File: config.mk
export PLATFORM = ihp-sg13g2
export DESIGN_NAME = apu_frame_sequencer
export DESIGN_NICKNAME = d
export VERILOG_FILES = /design/src/rtl/apu_frame_sequencer.sv
export SDC_FILE = /design/constraint.sdc
export NUM_CORES = 1
export LEC_CHECK = 0
export ABC_CLOCK_PERIOD_IN_PS = 1400
export BUFFER_PORTS_ARGS = -buffer_cell sg13g2_buf_2
export CAP_MARGIN = 20
export CORE_AREA = 20 20 167 170
export DETAILED_ROUTE_END_ITERATION = 8
export DIE_AREA = 0 0 187 190
export PLACE_DENSITY_LB_ADDON = 0.15
export SYNTH_ARGS = -nofsm -noshare
export SYNTH_HDL_FRONTEND = slang
export SYNTH_SLANG_ARGS = --single-unit
File: constraint.sdc
create_clock -name clk -period 1.4 [get_ports clk]
set_input_delay 0.42 -clock clk [delete_from_list [all_inputs] [get_ports clk]]
set_output_delay 0.42 -clock clk [all_outputs]
set_load 0.05 [all_outputs]
File: src/rtl/apu_frame_sequencer.sv
// APU frame sequencer: 512 Hz step generator with per-channel
// length counters and volume envelopes.
module apu_frame_sequencer #(
  parameter int CLK_DIV = 24000,
  parameter int NUM_CH  = 4,
  parameter int LEN_W   = 6
) (
  input  logic                    clk,
  input  logic                    reset,
  input  logic                    enable,
  input  logic [NUM_CH-1:0]       trigger,
  input  logic [NUM_CH-1:0]       dont_loop,
  input  logic [NUM_CH*LEN_W-1:0] length_data,
  input  logic [NUM_CH*4-1:0]     init_vol,
  input  logic [NUM_CH-1:0]       env_inc,
  input  logic [NUM_CH*3-1:0]     env_period,
  output logic [2:0]              step,
  output logic                    tick_len,
  output logic                    tick_sweep,
  output logic                    tick_env,
  output logic [NUM_CH-1:0]       on_flag,
  output logic [NUM_CH*4-1:0]     volume
);

  localparam int PW = $clog2(CLK_DIV);
  localparam logic [PW-1:0] DIV_M1 = PW'(CLK_DIV - 1);
  localparam logic [LEN_W:0] LEN_FULL = {1'b1, {LEN_W{1'b0}}};

  logic [PW-1:0] presc;
  logic          wrap;
  logic [2:0]    nxt_step;

  logic [LEN_W:0] len_cnt   [NUM_CH];
  logic [3:0]     env_vol   [NUM_CH];
  logic [2:0]     env_timer [NUM_CH];

  assign wrap     = (presc == DIV_M1);
  assign nxt_step = step + 3'd1;

  always_ff @(posedge clk) begin
    if (reset || !enable) begin
      presc      <= '0;
      step       <= '0;
      tick_len   <= 1'b0;
      tick_sweep <= 1'b0;
      tick_env   <= 1'b0;
    end else begin
      presc      <= wrap ? '0 : presc + 1'b1;
      tick_len   <= wrap && !nxt_step[0];
      tick_sweep <= wrap && (nxt_step[1:0] == 2'b10);
      tick_env   <= wrap && (nxt_step == 3'd7);
      if (wrap)
        step <= nxt_step;
    end
  end

  // A trigger reloads the channel and swallows any tick on that edge.
  always_ff @(posedge clk) begin
    if (reset || !enable) begin
      on_flag <= '0;
      volume  <= '0;
      for (int i = 0; i < NUM_CH; i++) begin
        len_cnt[i]   <= '0;
        env_vol[i]   <= '0;
        env_timer[i] <= '0;
      end
    end else begin
      for (int i = 0; i < NUM_CH; i++) begin
        volume[i*4 +: 4] <= on_flag[i] ? env_vol[i] : 4'd0;
        if (trigger[i]) begin
          on_flag[i]   <= 1'b1;
          len_cnt[i]   <= LEN_FULL - {1'b0, length_data[i*LEN_W +: LEN_W]};
          env_vol[i]   <= init_vol[i*4 +: 4];
          env_timer[i] <= env_period[i*3 +: 3];
        end else begin
          if (tick_len && on_flag[i] && dont_loop[i]) begin
            len_cnt[i] <= len_cnt[i] - 1'b1;
            if (len_cnt[i] == {{LEN_W{1'b0}}, 1'b1})
              on_flag[i] <= 1'b0;
          end
          if (tick_env && (env_period[i*3 +: 3] != 3'd0)) begin
            if (env_timer[i] <= 3'd1) begin
              env_timer[i] <= env_period[i*3 +: 3];
              if (env_inc[i] && (env_vol[i] != 4'd15))
                env_vol[i] <= env_vol[i] + 4'd1;
              else if (!env_inc[i] && (env_vol[i] != 4'd0))
                env_vol[i] <= env_vol[i] - 4'd1;
            end else begin
              env_timer[i] <= env_timer[i] - 3'd1;
            end
          end
        end
      end
    end
  end

endmodule

File: ihp-sg13g2_excerpts/config.mk
# From ihp-sg13g2/config.mk (excerpt)
# A value set with ?= is a default, which the design's own settings replace.
export DONT_USE_CELLS += \
sg13g2_lgcp_1 \
sg13g2_sighold \
sg13g2_slgcp_1 \
sg13g2_dfrbp_2
export CORE_MARGIN ?= 17.5
export PLACE_DENSITY ?= 0.65
export MIN_ROUTING_LAYER    ?= Metal2
export MAX_ROUTING_LAYER    ?= Metal5
File: ihp-sg13g2_excerpts/tech.lef
# From ihp-sg13g2/lef/sg13g2_tech.lef (excerpt)
LAYER Metal1
  TYPE ROUTING ;
  DIRECTION HORIZONTAL ;
  PITCH 0.42 ;
  WIDTH 0.16 ;
END Metal1
LAYER Metal2
  TYPE ROUTING ;
  DIRECTION VERTICAL ;
  PITCH 0.48 ;
  WIDTH 0.20 ;
END Metal2
LAYER Metal3
  TYPE ROUTING ;
  DIRECTION HORIZONTAL ;
  PITCH 0.42 ;
  WIDTH 0.20 ;
END Metal3
LAYER Metal4
  TYPE ROUTING ;
  DIRECTION VERTICAL ;
  PITCH 0.48 ;
  WIDTH 0.20 ;
END Metal4
LAYER Metal5
  TYPE ROUTING ;
  DIRECTION HORIZONTAL ;
  PITCH 0.42 ;
  WIDTH 0.20 ;
END Metal5
# From ihp-sg13g2/lef/sg13g2_stdcell.lef (excerpt)
SITE CoreSite
  CLASS CORE ;
  SIZE 0.48 BY 3.78 ;
END CoreSite
File: ihp-sg13g2_excerpts/setRC.tcl
# From ihp-sg13g2/setRC.tcl (excerpt)
# Resistance in kohm and capacitance in pF, per um of wire. Final timing uses extracted values instead.
set_layer_rc -layer Metal2 -resistance 2.53519E-03 -capacitance 1.69121E-04
set_layer_rc -layer Metal3 -resistance 1.54329E-03 -capacitance 1.82832E-04
set_layer_rc -layer Metal4 -resistance 6.31424E-04 -capacitance 1.66454E-04
set_layer_rc -layer Metal5 -resistance 6.84051E-04 -capacitance 8.57431E-05
set_wire_rc -signal -resistance 2.07259E-03 -capacitance 1.73072E-04
set_wire_rc -clock -resistance 2.48603E-03 -capacitance 1.44812E-04
File: ihp-sg13g2_excerpts/cells.lib
/* Excerpt of the cell library that the flow read, with its values unchanged. It holds, for a
   selection of cell families, the type with the most instances after synthesis of the first run.
   Some cells of the worst setup path after layout of the first run are included. Delay tables are
   given for some arcs of that path. Other cells, attributes and tables are omitted. */
/* ihp-sg13g2/lib/sg13g2_stdcell_typ_1p20V_25C.lib */
library (sg13g2_stdcell_typ_1p20V_25C) {
  delay_model : table_lookup;
  capacitive_load_unit (1,pf);
  leakage_power_unit : "1pW";
  time_unit : "1ns";
  voltage_unit : "1V";
  input_threshold_pct_fall : 50;
  input_threshold_pct_rise : 50;
  nom_temperature : 25;
  nom_voltage : 1.2;
  output_threshold_pct_fall : 50;
  output_threshold_pct_rise : 50;
  slew_lower_threshold_pct_fall : 20;
  slew_lower_threshold_pct_rise : 20;
  slew_upper_threshold_pct_fall : 80;
  slew_upper_threshold_pct_rise : 80;
  operating_conditions (sg13g2_stdcell_typ_1p20V_25C) {
    process : 1;
    temperature : 25;
    voltage : 1.2;
  }
  lu_table_template (TIMING_DELAY_7x7ds1) {
    variable_1 : input_net_transition;
    variable_2 : total_output_net_capacitance;
  }
  cell (sg13g2_a21oi_1) {
    area : 9.072;
    cell_leakage_power : 114.477;
    pin (Y) {
      direction : "output";
      function : "!((A1*A2)+B1)";
    }
    pin (A1) {
      direction : "input";
      capacitance : 0.00301392;
      rise_capacitance : 0.00298592;
      fall_capacitance : 0.00304192;
    }
    pin (A2) {
      direction : "input";
      capacitance : 0.00304949;
      rise_capacitance : 0.00309582;
      fall_capacitance : 0.00300316;
    }
    pin (B1) {
      direction : "input";
      capacitance : 0.00287829;
      rise_capacitance : 0.0029488;
      fall_capacitance : 0.00280779;
    }
  }
  cell (sg13g2_buf_2) {
    area : 9.072;
    pin (X) {
      direction : "output";
      function : "A";
      timing () {
        related_pin : "A";
        timing_sense : positive_unate;
        timing_type : combinational;
        cell_rise (TIMING_DELAY_7x7ds1) {
          index_1 ("0.0186, 0.0966, 0.174, 0.3294, 0.6408, 1.263, 2.5074");
          index_2 ("0.001, 0.0468, 0.078, 0.1296, 0.216, 0.36, 0.6");
          values ( \
            "0.0560683, 0.126202, 0.169967, 0.241918, 0.362315, 0.562233, 0.895548", \
            "0.0935084, 0.164723, 0.20844, 0.280341, 0.400506, 0.601202, 0.934418", \
            "0.117733, 0.190429, 0.234213, 0.306203, 0.42641, 0.626761, 0.960431", \
            "0.152792, 0.229717, 0.272788, 0.344359, 0.46425, 0.664215, 0.997503", \
            "0.200937, 0.287749, 0.330368, 0.401223, 0.520785, 0.719891, 1.05289", \
            "0.26609, 0.368462, 0.411913, 0.48229, 0.601108, 0.800279, 1.13212", \
            "0.354724, 0.48041, 0.528316, 0.600564, 0.719995, 0.917843, 1.24889" \
          );
        }
      }
    }
    pin (A) {
      direction : "input";
      capacitance : 0.00261926;
      rise_capacitance : 0.002663;
      fall_capacitance : 0.00257552;
    }
  }
  cell (sg13g2_dfrbpq_1) {
    area : 48.9888;
    cell_leakage_power : 510.516;
    pin (Q) {
      direction : "output";
      function : "IQ";
      timing () {
        related_pin : "CLK";
        timing_sense : non_unate;
        timing_type : rising_edge;
        cell_rise (TIMING_DELAY_7x7ds1) {
          index_1 ("0.0186, 0.0966, 0.174, 0.3294, 0.6408, 1.263, 2.5074");
          index_2 ("0.001, 0.0234, 0.039, 0.0648, 0.108, 0.18, 0.3");
          values ( \
            "0.156312, 0.221556, 0.264872, 0.336742, 0.456284, 0.655461, 0.98727", \
            "0.193883, 0.259702, 0.303134, 0.374646, 0.494267, 0.693571, 1.02603", \
            "0.219552, 0.28525, 0.328671, 0.400172, 0.519756, 0.718981, 1.05283", \
            "0.258003, 0.323679, 0.367198, 0.438686, 0.558207, 0.75734, 1.0894", \
            "0.313349, 0.378983, 0.422406, 0.494019, 0.613563, 0.812697, 1.14462", \
            "0.389671, 0.455303, 0.498808, 0.570266, 0.689911, 0.889149, 1.22102", \
            "0.492522, 0.55849, 0.601935, 0.673454, 0.793027, 0.992345, 1.32417" \
          );
        }
      }
    }
    pin (CLK) {
      direction : "input";
      capacitance : 0.00276968;
      rise_capacitance : 0.00296935;
      fall_capacitance : 0.00253673;
    }
    pin (D) {
      direction : "input";
      capacitance : 0.00141962;
      rise_capacitance : 0.00140953;
      fall_capacitance : 0.00142972;
    }
    pin (RESET_B) {
      direction : "input";
      capacitance : 0.00508666;
      rise_capacitance : 0.00509659;
      fall_capacitance : 0.00507838;
    }
    ff (IQ,IQN) {
      clear : "RESET_B'";
      clocked_on : "CLK";
      next_state : "D";
    }
  }
  cell (sg13g2_nor2_1) {
    area : 7.2576;
    cell_leakage_power : 82.9235;
    pin (Y) {
      direction : "output";
      function : "!(A+B)";
    }
    pin (A) {
      direction : "input";
      capacitance : 0.00304068;
      rise_capacitance : 0.00301218;
      fall_capacitance : 0.00306918;
    }
    pin (B) {
      direction : "input";
      capacitance : 0.00291906;
      rise_capacitance : 0.00299277;
      fall_capacitance : 0.00284534;
    }
  }
}
# [Use of the excerpt's cells after synthesis of the first run]
[synth_cell_usage] lib_cell="dfrbpq_1" count=97 total_area_um2=4751.9
[synth_cell_usage] lib_cell="nor2_1" count=70 total_area_um2=508.0
[synth_cell_usage] lib_cell="a21oi_1" count=56 total_area_um2=508.0
[synth_cell_usage] lib_cell="buf_2" count=13 total_area_um2=117.9
[synth_cell_usage] lib_cell="types not in the excerpt (33)" count=458 total_area_um2=4769.6
[synth_cell_usage] lib_cell="total" count=694 total_area_um2=10655.6

# [Cell delays on the worst setup path of the routed design of the first run]
# Loads are pin plus wire capacitance. Wire resistance can move a delay away from a plain table lookup.
[layout_launch] path_type="flip-flop to output port" launch_clock_arrival_ns=0.2915
[layout_arcs] lib_cell="dfrbpq_1" arc="CLK -> Q" edges="rise -> rise" wire_delay_in_ns=0.0000 in_slew_ns=0.0284 output_load_pF=0.0331 cell_delay_ns=0.2529
[layout_arcs] lib_cell="buf_2" arc="A -> X" edges="rise -> rise" wire_delay_in_ns=0.0003 in_slew_ns=0.1394 output_load_pF=0.0377 cell_delay_ns=0.1642
[layout_arcs] lib_cell="buf_2" arc="A -> X" edges="rise -> rise" wire_delay_in_ns=0.0006 in_slew_ns=0.0877 output_load_pF=0.0531 cell_delay_ns=0.1686
[layout_capture] arrival_ns=0.8789 required_ns=0.9800 path_slack_ns=0.1011

==> results of run 1 <==
-- per-stage QoR --
stage,instance area (sq um),std cells
6_report,13030,919
3_3_place_gp,12190,887
3_5_place_dp,12190,887
5_1_grt,13030,919
2_1_floorplan,11350,790
4_1_cts,13020,919
-- Yosys cell counts, types with 5 or more instances --
cell	instances	area share [%]
nor2b_1	13	1.1
buf_2	13	1.1
xnor2_1	33	4.5
xor2_1	26	3.5
or2_1	6	0.51
nor4_1	26	2.7
o21ai_1	51	4.3
a21o_1	5	0.60
nor2_1	70	4.8
buf_1	37	2.5
dfrbpq_1	97	45
or3_1	7	0.83
nand4_1	17	1.7
a21oi_1	56	4.8
and3_1	6	0.72
nand2b_1	25	2.1
nand3_1	36	3.1
nor3_1	29	2.5
a221oi_1	7	0.95
and2_1	28	2.4
nor2_2	10	1.0
nand3b_1	5	0.60
inv_1	25	1.3
mux2_1	14	2.4
a22oi_1	11	1.1
nand2_1	23	1.6
-- metal layers --
layer	share of wire (%)	track usage [%]	up-vias	wire [um]
Metal3	41	11.25	120	8189
Metal4	2.3	0	0	459
Metal2	57	20.43	2350	11390
Metal5	0	0	-	0
Metal1	-	-	2816	-
-- state kept, by name, indices dropped and copies added (netlist names) --
signal,count
env_timer,12
env_vol,16
len_cnt,28
on_flag,4
presc,15
step,3
tick_env,1
tick_len,1
tick_sweep,1
volume,16
-- final timing paths --
check,start,to,cells after the start,slack [ns]
worst max-delay path,tick_env,tick_env,2,0.10
worst min-delay path,env_period[7],env_timer[2][1],3,0.29
worst max register to register,tick_len,len_cnt[2][4],6,0.15
worst min register to register,len_cnt[2][6],len_cnt[2][6],2,0.30
-- area by class of cell --
class	count	area, sq um
clock buffers	17	749.3
fillers	1114	8003
tie cells	97	704.0
clock inverters	15	81.65
inverters	26	147.0
repair buffers	152	1319
multi-input cells	515	5273
flip-flops and latches	97	4752
-- worst reg2reg max path, stage delays in order, from the launching register on --
cell and delay, ns:
dfrbpq_1 0.26, buf_2 0.16, nand3_1 0.20, nor4_1 0.22, xnor2_1 0.15, mux2_1 0.12
nor2_1 0.03
-- power groups by stage --
stage,Sequential [W],Combinational [W],Clock (W)
2_1_floorplan,0.00390,0.000298,0
4_1_cts,0.00387,0.000453,0.00266
6_report,0.00387,0.000458,0.00260
3_5_place_dp,0.00391,0.000448,0
5_1_grt,0.00388,0.000509,0.00277
3_3_place_gp,0.00390,0.000436,0
-- cell families after synthesis --
group | count (synthesis) | share of synthesized area, %
AO/OA/AOI/OAI | 131 | 11.92
multiplexers | 14 | 2.384
other | 1 | 0.06811
flip-flops | 97 | 44.60
XOR/XNOR | 59 | 8.037
AND/OR/NAND/NOR | 311 | 27.14
buffers and inverters | 81 | 5.858
-- repair_timing --
action,4_1_cts,5_1_grt
endpoints found under the setup margin,0,1
resized for setup,0,1
hold endpoints to repair,0,0
==> qor.csv, run 1 <==
stage,metric,value,unit
drt,detail_route.vias_per_cell,5.752,
timing,skew,0.01064,ns
flow_run,drv_cap,0,
critical_path,cpPeakStageDelay,0.25,ns
timing,grt_setup_unrepaired,false,
drt,avgRoutedWirePerCell,21.81,um
finish,layout_common_cells,"buf_2 (101), dfrbpq_1 (97), tiehi (97), nor2_1 (70), a21oi_1 (56)",
run_status,violations,max-fanout violations,
synth,synth.avg_cell_area,15.35,sq um
placement,pre_cts_slack,0.01028,ns
floorplan,io_pins,93,
clocking,cts_setup_buffers,0,
power,comb_power_share,6.6,%
drt,vias,5286,
clocking,cts_tree,done,
critical_path,path_cells,buf_2 > buf_2,
critical_path,crit_buf_inv,2,
floorplan,die_area,35530,sq um
power,fin_total_pwr,0.006936,W
critical_path,critPathArrivalTime,0.88,ns
synth,synth_flop_cell,dfrbpq_1,
timing,hold_viol,0,
critical_path,worstSetupPathType,reg2out,
floorplan,die_w,187,um
critical_path,cp.required,0.98,ns
drt,drcViolationCount,0,
grt,grt_usage,7.697,%
grt,antenna_found_initial,0,
timing,finalCritPeriodShare,92.78,%
placement,dp_hpwl,15980,um
critical_path,slowest_stage,dfrbpq_1,
grt,overflow,0,
timing,finalSetupViolCount,0,
clocking,cts_buffer_depth,2,
drt,routed_wirelength,20040,um
critical_path,crit_fanout,5,
clocking,htreeDepth,4,
critical_path,worst_path_most_repeated_cell,buf_2,
timing,maxSlewViolCount,0,
floorplan,coreArea,21030,sq um
power,p_clk_share,37.5,%
critical_path,end_kind,output pin,
timing,drv_fanout,1,
timing,hold_ws,0.2892,ns
grt,grt_max_degree,17,
placement,place_congestion,0.5115,
timing,finalWorstSetupSlack,0.1011,ns
finish,fin_util,61.94,%
timing,tns,0,ns
clocking,clkLatencyLatePin,0.30,ns
clocking,cts_made_buffers,17,
placement,io_buffer_count,92,
floorplan,initial_utilization,50.67,%
synth,yosys_warnings,1,
synth,synth.distinct_cells,37,
timing,max_freq,769.9,MHz
power,power.net_switching,0.001168,W
timing,worst_slew_pin_slew,0.2826,ns
power,power.density,532.5,nW/um^2
synth,synth_seq_cells,97,
synth,syn_inst,694,
finish,final_common_cell,buf_2,
synth,synth_area,10660,sq um
floorplan,nWellTaps,0,
power,vdd_drop_max,12380,uV
critical_path,crit_family,buffers and inverters,
floorplan,rows,38,
run_status,outcome,finished with violations,
grt,grt_pass1_wl,32090,um
drt,drt-initial-drc-count,399,
power,power.internal,0.005768,W
clocking,clkTransAtPathRegs,0.03,ns
drt,detail-route-antenna-nets,0,
drt,firstDrtPassIters,4,
clocking,cts_sinks,97,
power,pwr-share-seq,55.9,%
power,p_leak,564.5,nW
finish,diodes,0,
floorplan,die_h,190,um
clocking,clockRootBuffer,buf_8,
finish,finalNetCount,973,
power,switching_share,16.84,%
grt,grt_pass1_vias,5170,
finish,drive_above_1_share,15.13,%
critical_path,start_kind,flop,
hold_path,hold_path_class,in2reg,
clocking,cts_hold_buf,0,
timing,maxSlewHeadroom,88.73,%
finish,syn_to_final_growth,22.24,%
synth,synth_seq_area_share,44.60,%
timing,fin_crit,1.299,ns
Power figures use the tool's default switching activity.
==> run 2: changes to the inputs <==
--- a/config.mk
+++ b/config.mk
@@ -5,7 +5,7 @@
 export SDC_FILE = /design/constraint.sdc
 export NUM_CORES = 1
 export LEC_CHECK = 0
-export ABC_CLOCK_PERIOD_IN_PS = 1400
+export ABC_CLOCK_PERIOD_IN_PS = 1350
 export BUFFER_PORTS_ARGS = -buffer_cell sg13g2_buf_2
 export CAP_MARGIN = 20
 export CORE_AREA = 20 20 167 170
==> constraint.sdc (replaced) <==
create_clock -name clk -period 1.35 [get_ports clk]
set_input_delay 0.405 -clock clk [delete_from_list [all_inputs] [get_ports clk]]
set_output_delay 0.405 -clock clk [all_outputs]
set_load 0.05 [all_outputs]
==> run 2 against run 1 <==
Largest cell class unchanged. Wire length rose by 3.1%. The flow still finishes with violations (max-fanout violations). Register-to-register slack worse by 0.03 ns. Cell area grew 0.81%. Die area unchanged. Via count fell by 0.23%. Sequential cell count unchanged. Clock skew fell by 0.0073 ns. Total power grew 3.9%. Clock-buffer cell count unchanged.
==> qor.csv, run 2 (synthesized netlist as in run 1, its figures left out) <==
stage,metric,value,unit,change
run_status,outcome,finished with violations,,
run_status,violations,max-fanout violations,,
placement,pre_cts_slack,-0.01810,ns,-0.02838 ns
floorplan,io_pins,93,,unchanged
timing,hold_viol,0,,unchanged
floorplan,coreArea,21030,sq um,unchanged
floorplan,rows,38,,unchanged
floorplan,die_h,190,um,unchanged
clocking,htreeDepth,4,,unchanged
clocking,cts_sinks,97,,unchanged
timing,grt_setup_unrepaired,false,,
finish,design_area,13130,sq um,+0.81%
drt,routed_wirelength,20660,um,+3.1%
drt,drcViolationCount,0,,unchanged
power,power.net_switching,0.001221,W,+4.6%
timing,maxSlewViolCount,0,,unchanged
grt,grt_pass1_wl,33080,um,+3.1%
critical_path,cp.required,1.53,ns,+0.55 ns
placement,io_buffer_count,92,,unchanged
timing,max_freq,814.6,MHz,
drt,detail_route.vias_per_cell,5.665,,-1.5%
critical_path,crit_fanout,5,,unchanged
timing,finalWorstSetupSlack,0.1223,ns,+0.02121 ns
finish,diodes,0,,unchanged
finish,layout_common_cells,"tiehi (97), buf_2 (97), dfrbpq_1 (95), nor2_1 (70), buf_1 (62)",,
placement,dpl_cell_area,12300,sq um,+0.86%
timing,skew,0.003289,ns,-0.007346 ns
grt,grt_pass1_vias,5303,,+2.6%
finish,syn_to_final_growth,23.22,%,
timing,fin_crit,1.228,ns,
timing,finalCritPeriodShare,90.94,%,
power,power.density,548.9,nW/um^2,+3.1%
grt,grt_usage,7.963,%,+0.27 points
drt,vias,5274,,-0.23%
grt,overflow,0,,unchanged
finish,largest_reg_flops,28,,unchanged
power,p_clk_share,37.5,%,about the same
power,switching_share,16.95,%,+0.11 points
critical_path,rrSetupSlack,0.12,ns,-0.03 ns
drt,detail-route-antenna-nets,0,,unchanged
floorplan,die_area,35530,sq um,unchanged
finish,multi_input_area,5273,sq um,unchanged
floorplan,initial_utilization,50.67,%,unchanged
critical_path,start_kind,flop,,
finish,finalNetCount,985,,+1.2%
timing,hold_ws,0.2781,ns,-0.01107 ns
drt,avgRoutedWirePerCell,22.19,um,+1.7%
clocking,clockRootBuffer,buf_8,,
flow_run,drv_cap,0,,unchanged
power,vdd_drop_max,8639,uV,-30%
timing,drv_fanout,1,,unchanged
timing,worst_slew_pin_slew,0.2919,ns,+0.009233 ns
finish,fillers,1152,,+3.4%
drt,firstDrtPassIters,4,,unchanged
placement,place_congestion,0.5113,,about the same
power,power.internal,0.005986,W,+3.8%
finish,top_register,len_cnt,,
drt,drt-initial-drc-count,318,,-20%
critical_path,end_kind,flop,,
hold_path,hold_path_class,in2reg,,
power,p_leak,551.0,nW,-2.4%
floorplan,die_w,187,um,unchanged
finish,regArea,4756,sq um,about the same
timing,maxSlewHeadroom,88.36,%,-0.37 points
critical_path,critPathArrivalTime,1.41,ns,+0.53 ns
floorplan,nWellTaps,0,,unchanged
clocking,cts_buffer_depth,2,,unchanged
timing,tns,0,ns,unchanged
clocking,cts_made_buffers,17,,unchanged
finish,drive_above_1_share,15.04,%,-0.088 points
timing,finalSetupViolCount,0,,unchanged
grt,grt_max_degree,17,,unchanged
clocking,cts_tree,done,,
power,comb_power_share,6.7,%,about the same
finish,reg_top3,"len_cnt: 28 flops, env_vol: 16 flops, volume: 16 flops",,
placement,dp_hpwl,16440,um,+2.9%
power,fin_total_pwr,0.007207,W,+3.9%
critical_path,worstSetupPathType,reg2reg,,
grt,antenna_found_initial,0,,unchanged
power,pwr-share-seq,55.7,%,-0.2 points
clocking,clkLatencyLatePin,0.30,ns,about the same
clocking,cts_hold_buf,0,,unchanged
clocking,clkTransAtPathRegs,0.03,ns,about the same
==> run 2: cell types whose count changed in the layout (fill, tap and decap cells not counted), sizes merged <==
cell,change
buf,+12
==> run 2: layout make-up <==
class	count	share of cell area (%)
Clock buffer	17	5.707
Clock inverter	15	0.6218
Inverter	26	1.119
Multi-Input combinational cell	515	40.15
Sequential cell	97	36.22
Tie cell	97	5.361
Timing Repair Buffer	164	10.82
==> run 2: power groups by stage <==
stage          Combinational [W]  Sequential, W  Clock (W)
6_report                0.000485        0.00402    0.00270
5_1_grt                 0.000540        0.00402    0.00287
4_1_cts                 0.000479        0.00402    0.00276
3_5_place_dp            0.000475        0.00405          0
3_3_place_gp            0.000460        0.00405          0
2_1_floorplan           0.000309        0.00404          0
==> run 2: path summary, 6_finish.rpt <==
kind / endpoint / from / depth (start not counted)
setup / recovery: presc[14] / presc[1] / 6
hold / removal: env_timer[2][1] / env_period[7] / 3
setup reg to reg: presc[14] / presc[1] / 6
hold reg to reg: tick_sweep / step[1] / 1
==> run 2: per-stage QoR <==
step / utilization [%] / cells
after floorplan: - / 790
after global placement: 58.48 / 900
after detailed placement: 58.48 / 900
after CTS: 62.42 / 931
after global routing: 62.44 / 931
final: 62.44 / 931
==> run 2: critical path, stage by stage (launching register included) <==
cell and delay [ns]:
dfrbpq_1 0.22, and4_2 0.22, and3_1 0.18, nand3_1 0.19
nand2_2 0.10, buf_1 0.15, nor2_2 0.06
==> run 2: what timing repair did <==
action / CTS / global route
resized for setup: 1 / 2
setup endpoints to repair: 1 / 7
setup buffers: 0 / 0
==> run 2: metal layers <==
layer   wire length [um]  part of all wire [%]  track usage (%)  up-vias
Metal2             11640                    56            20.95     2321
Metal3              8460                    41            11.65      115
Metal1                 -                     -                -     2838
Metal4               555                   2.7           0.1738        0
Metal5                 0                     0                0        -
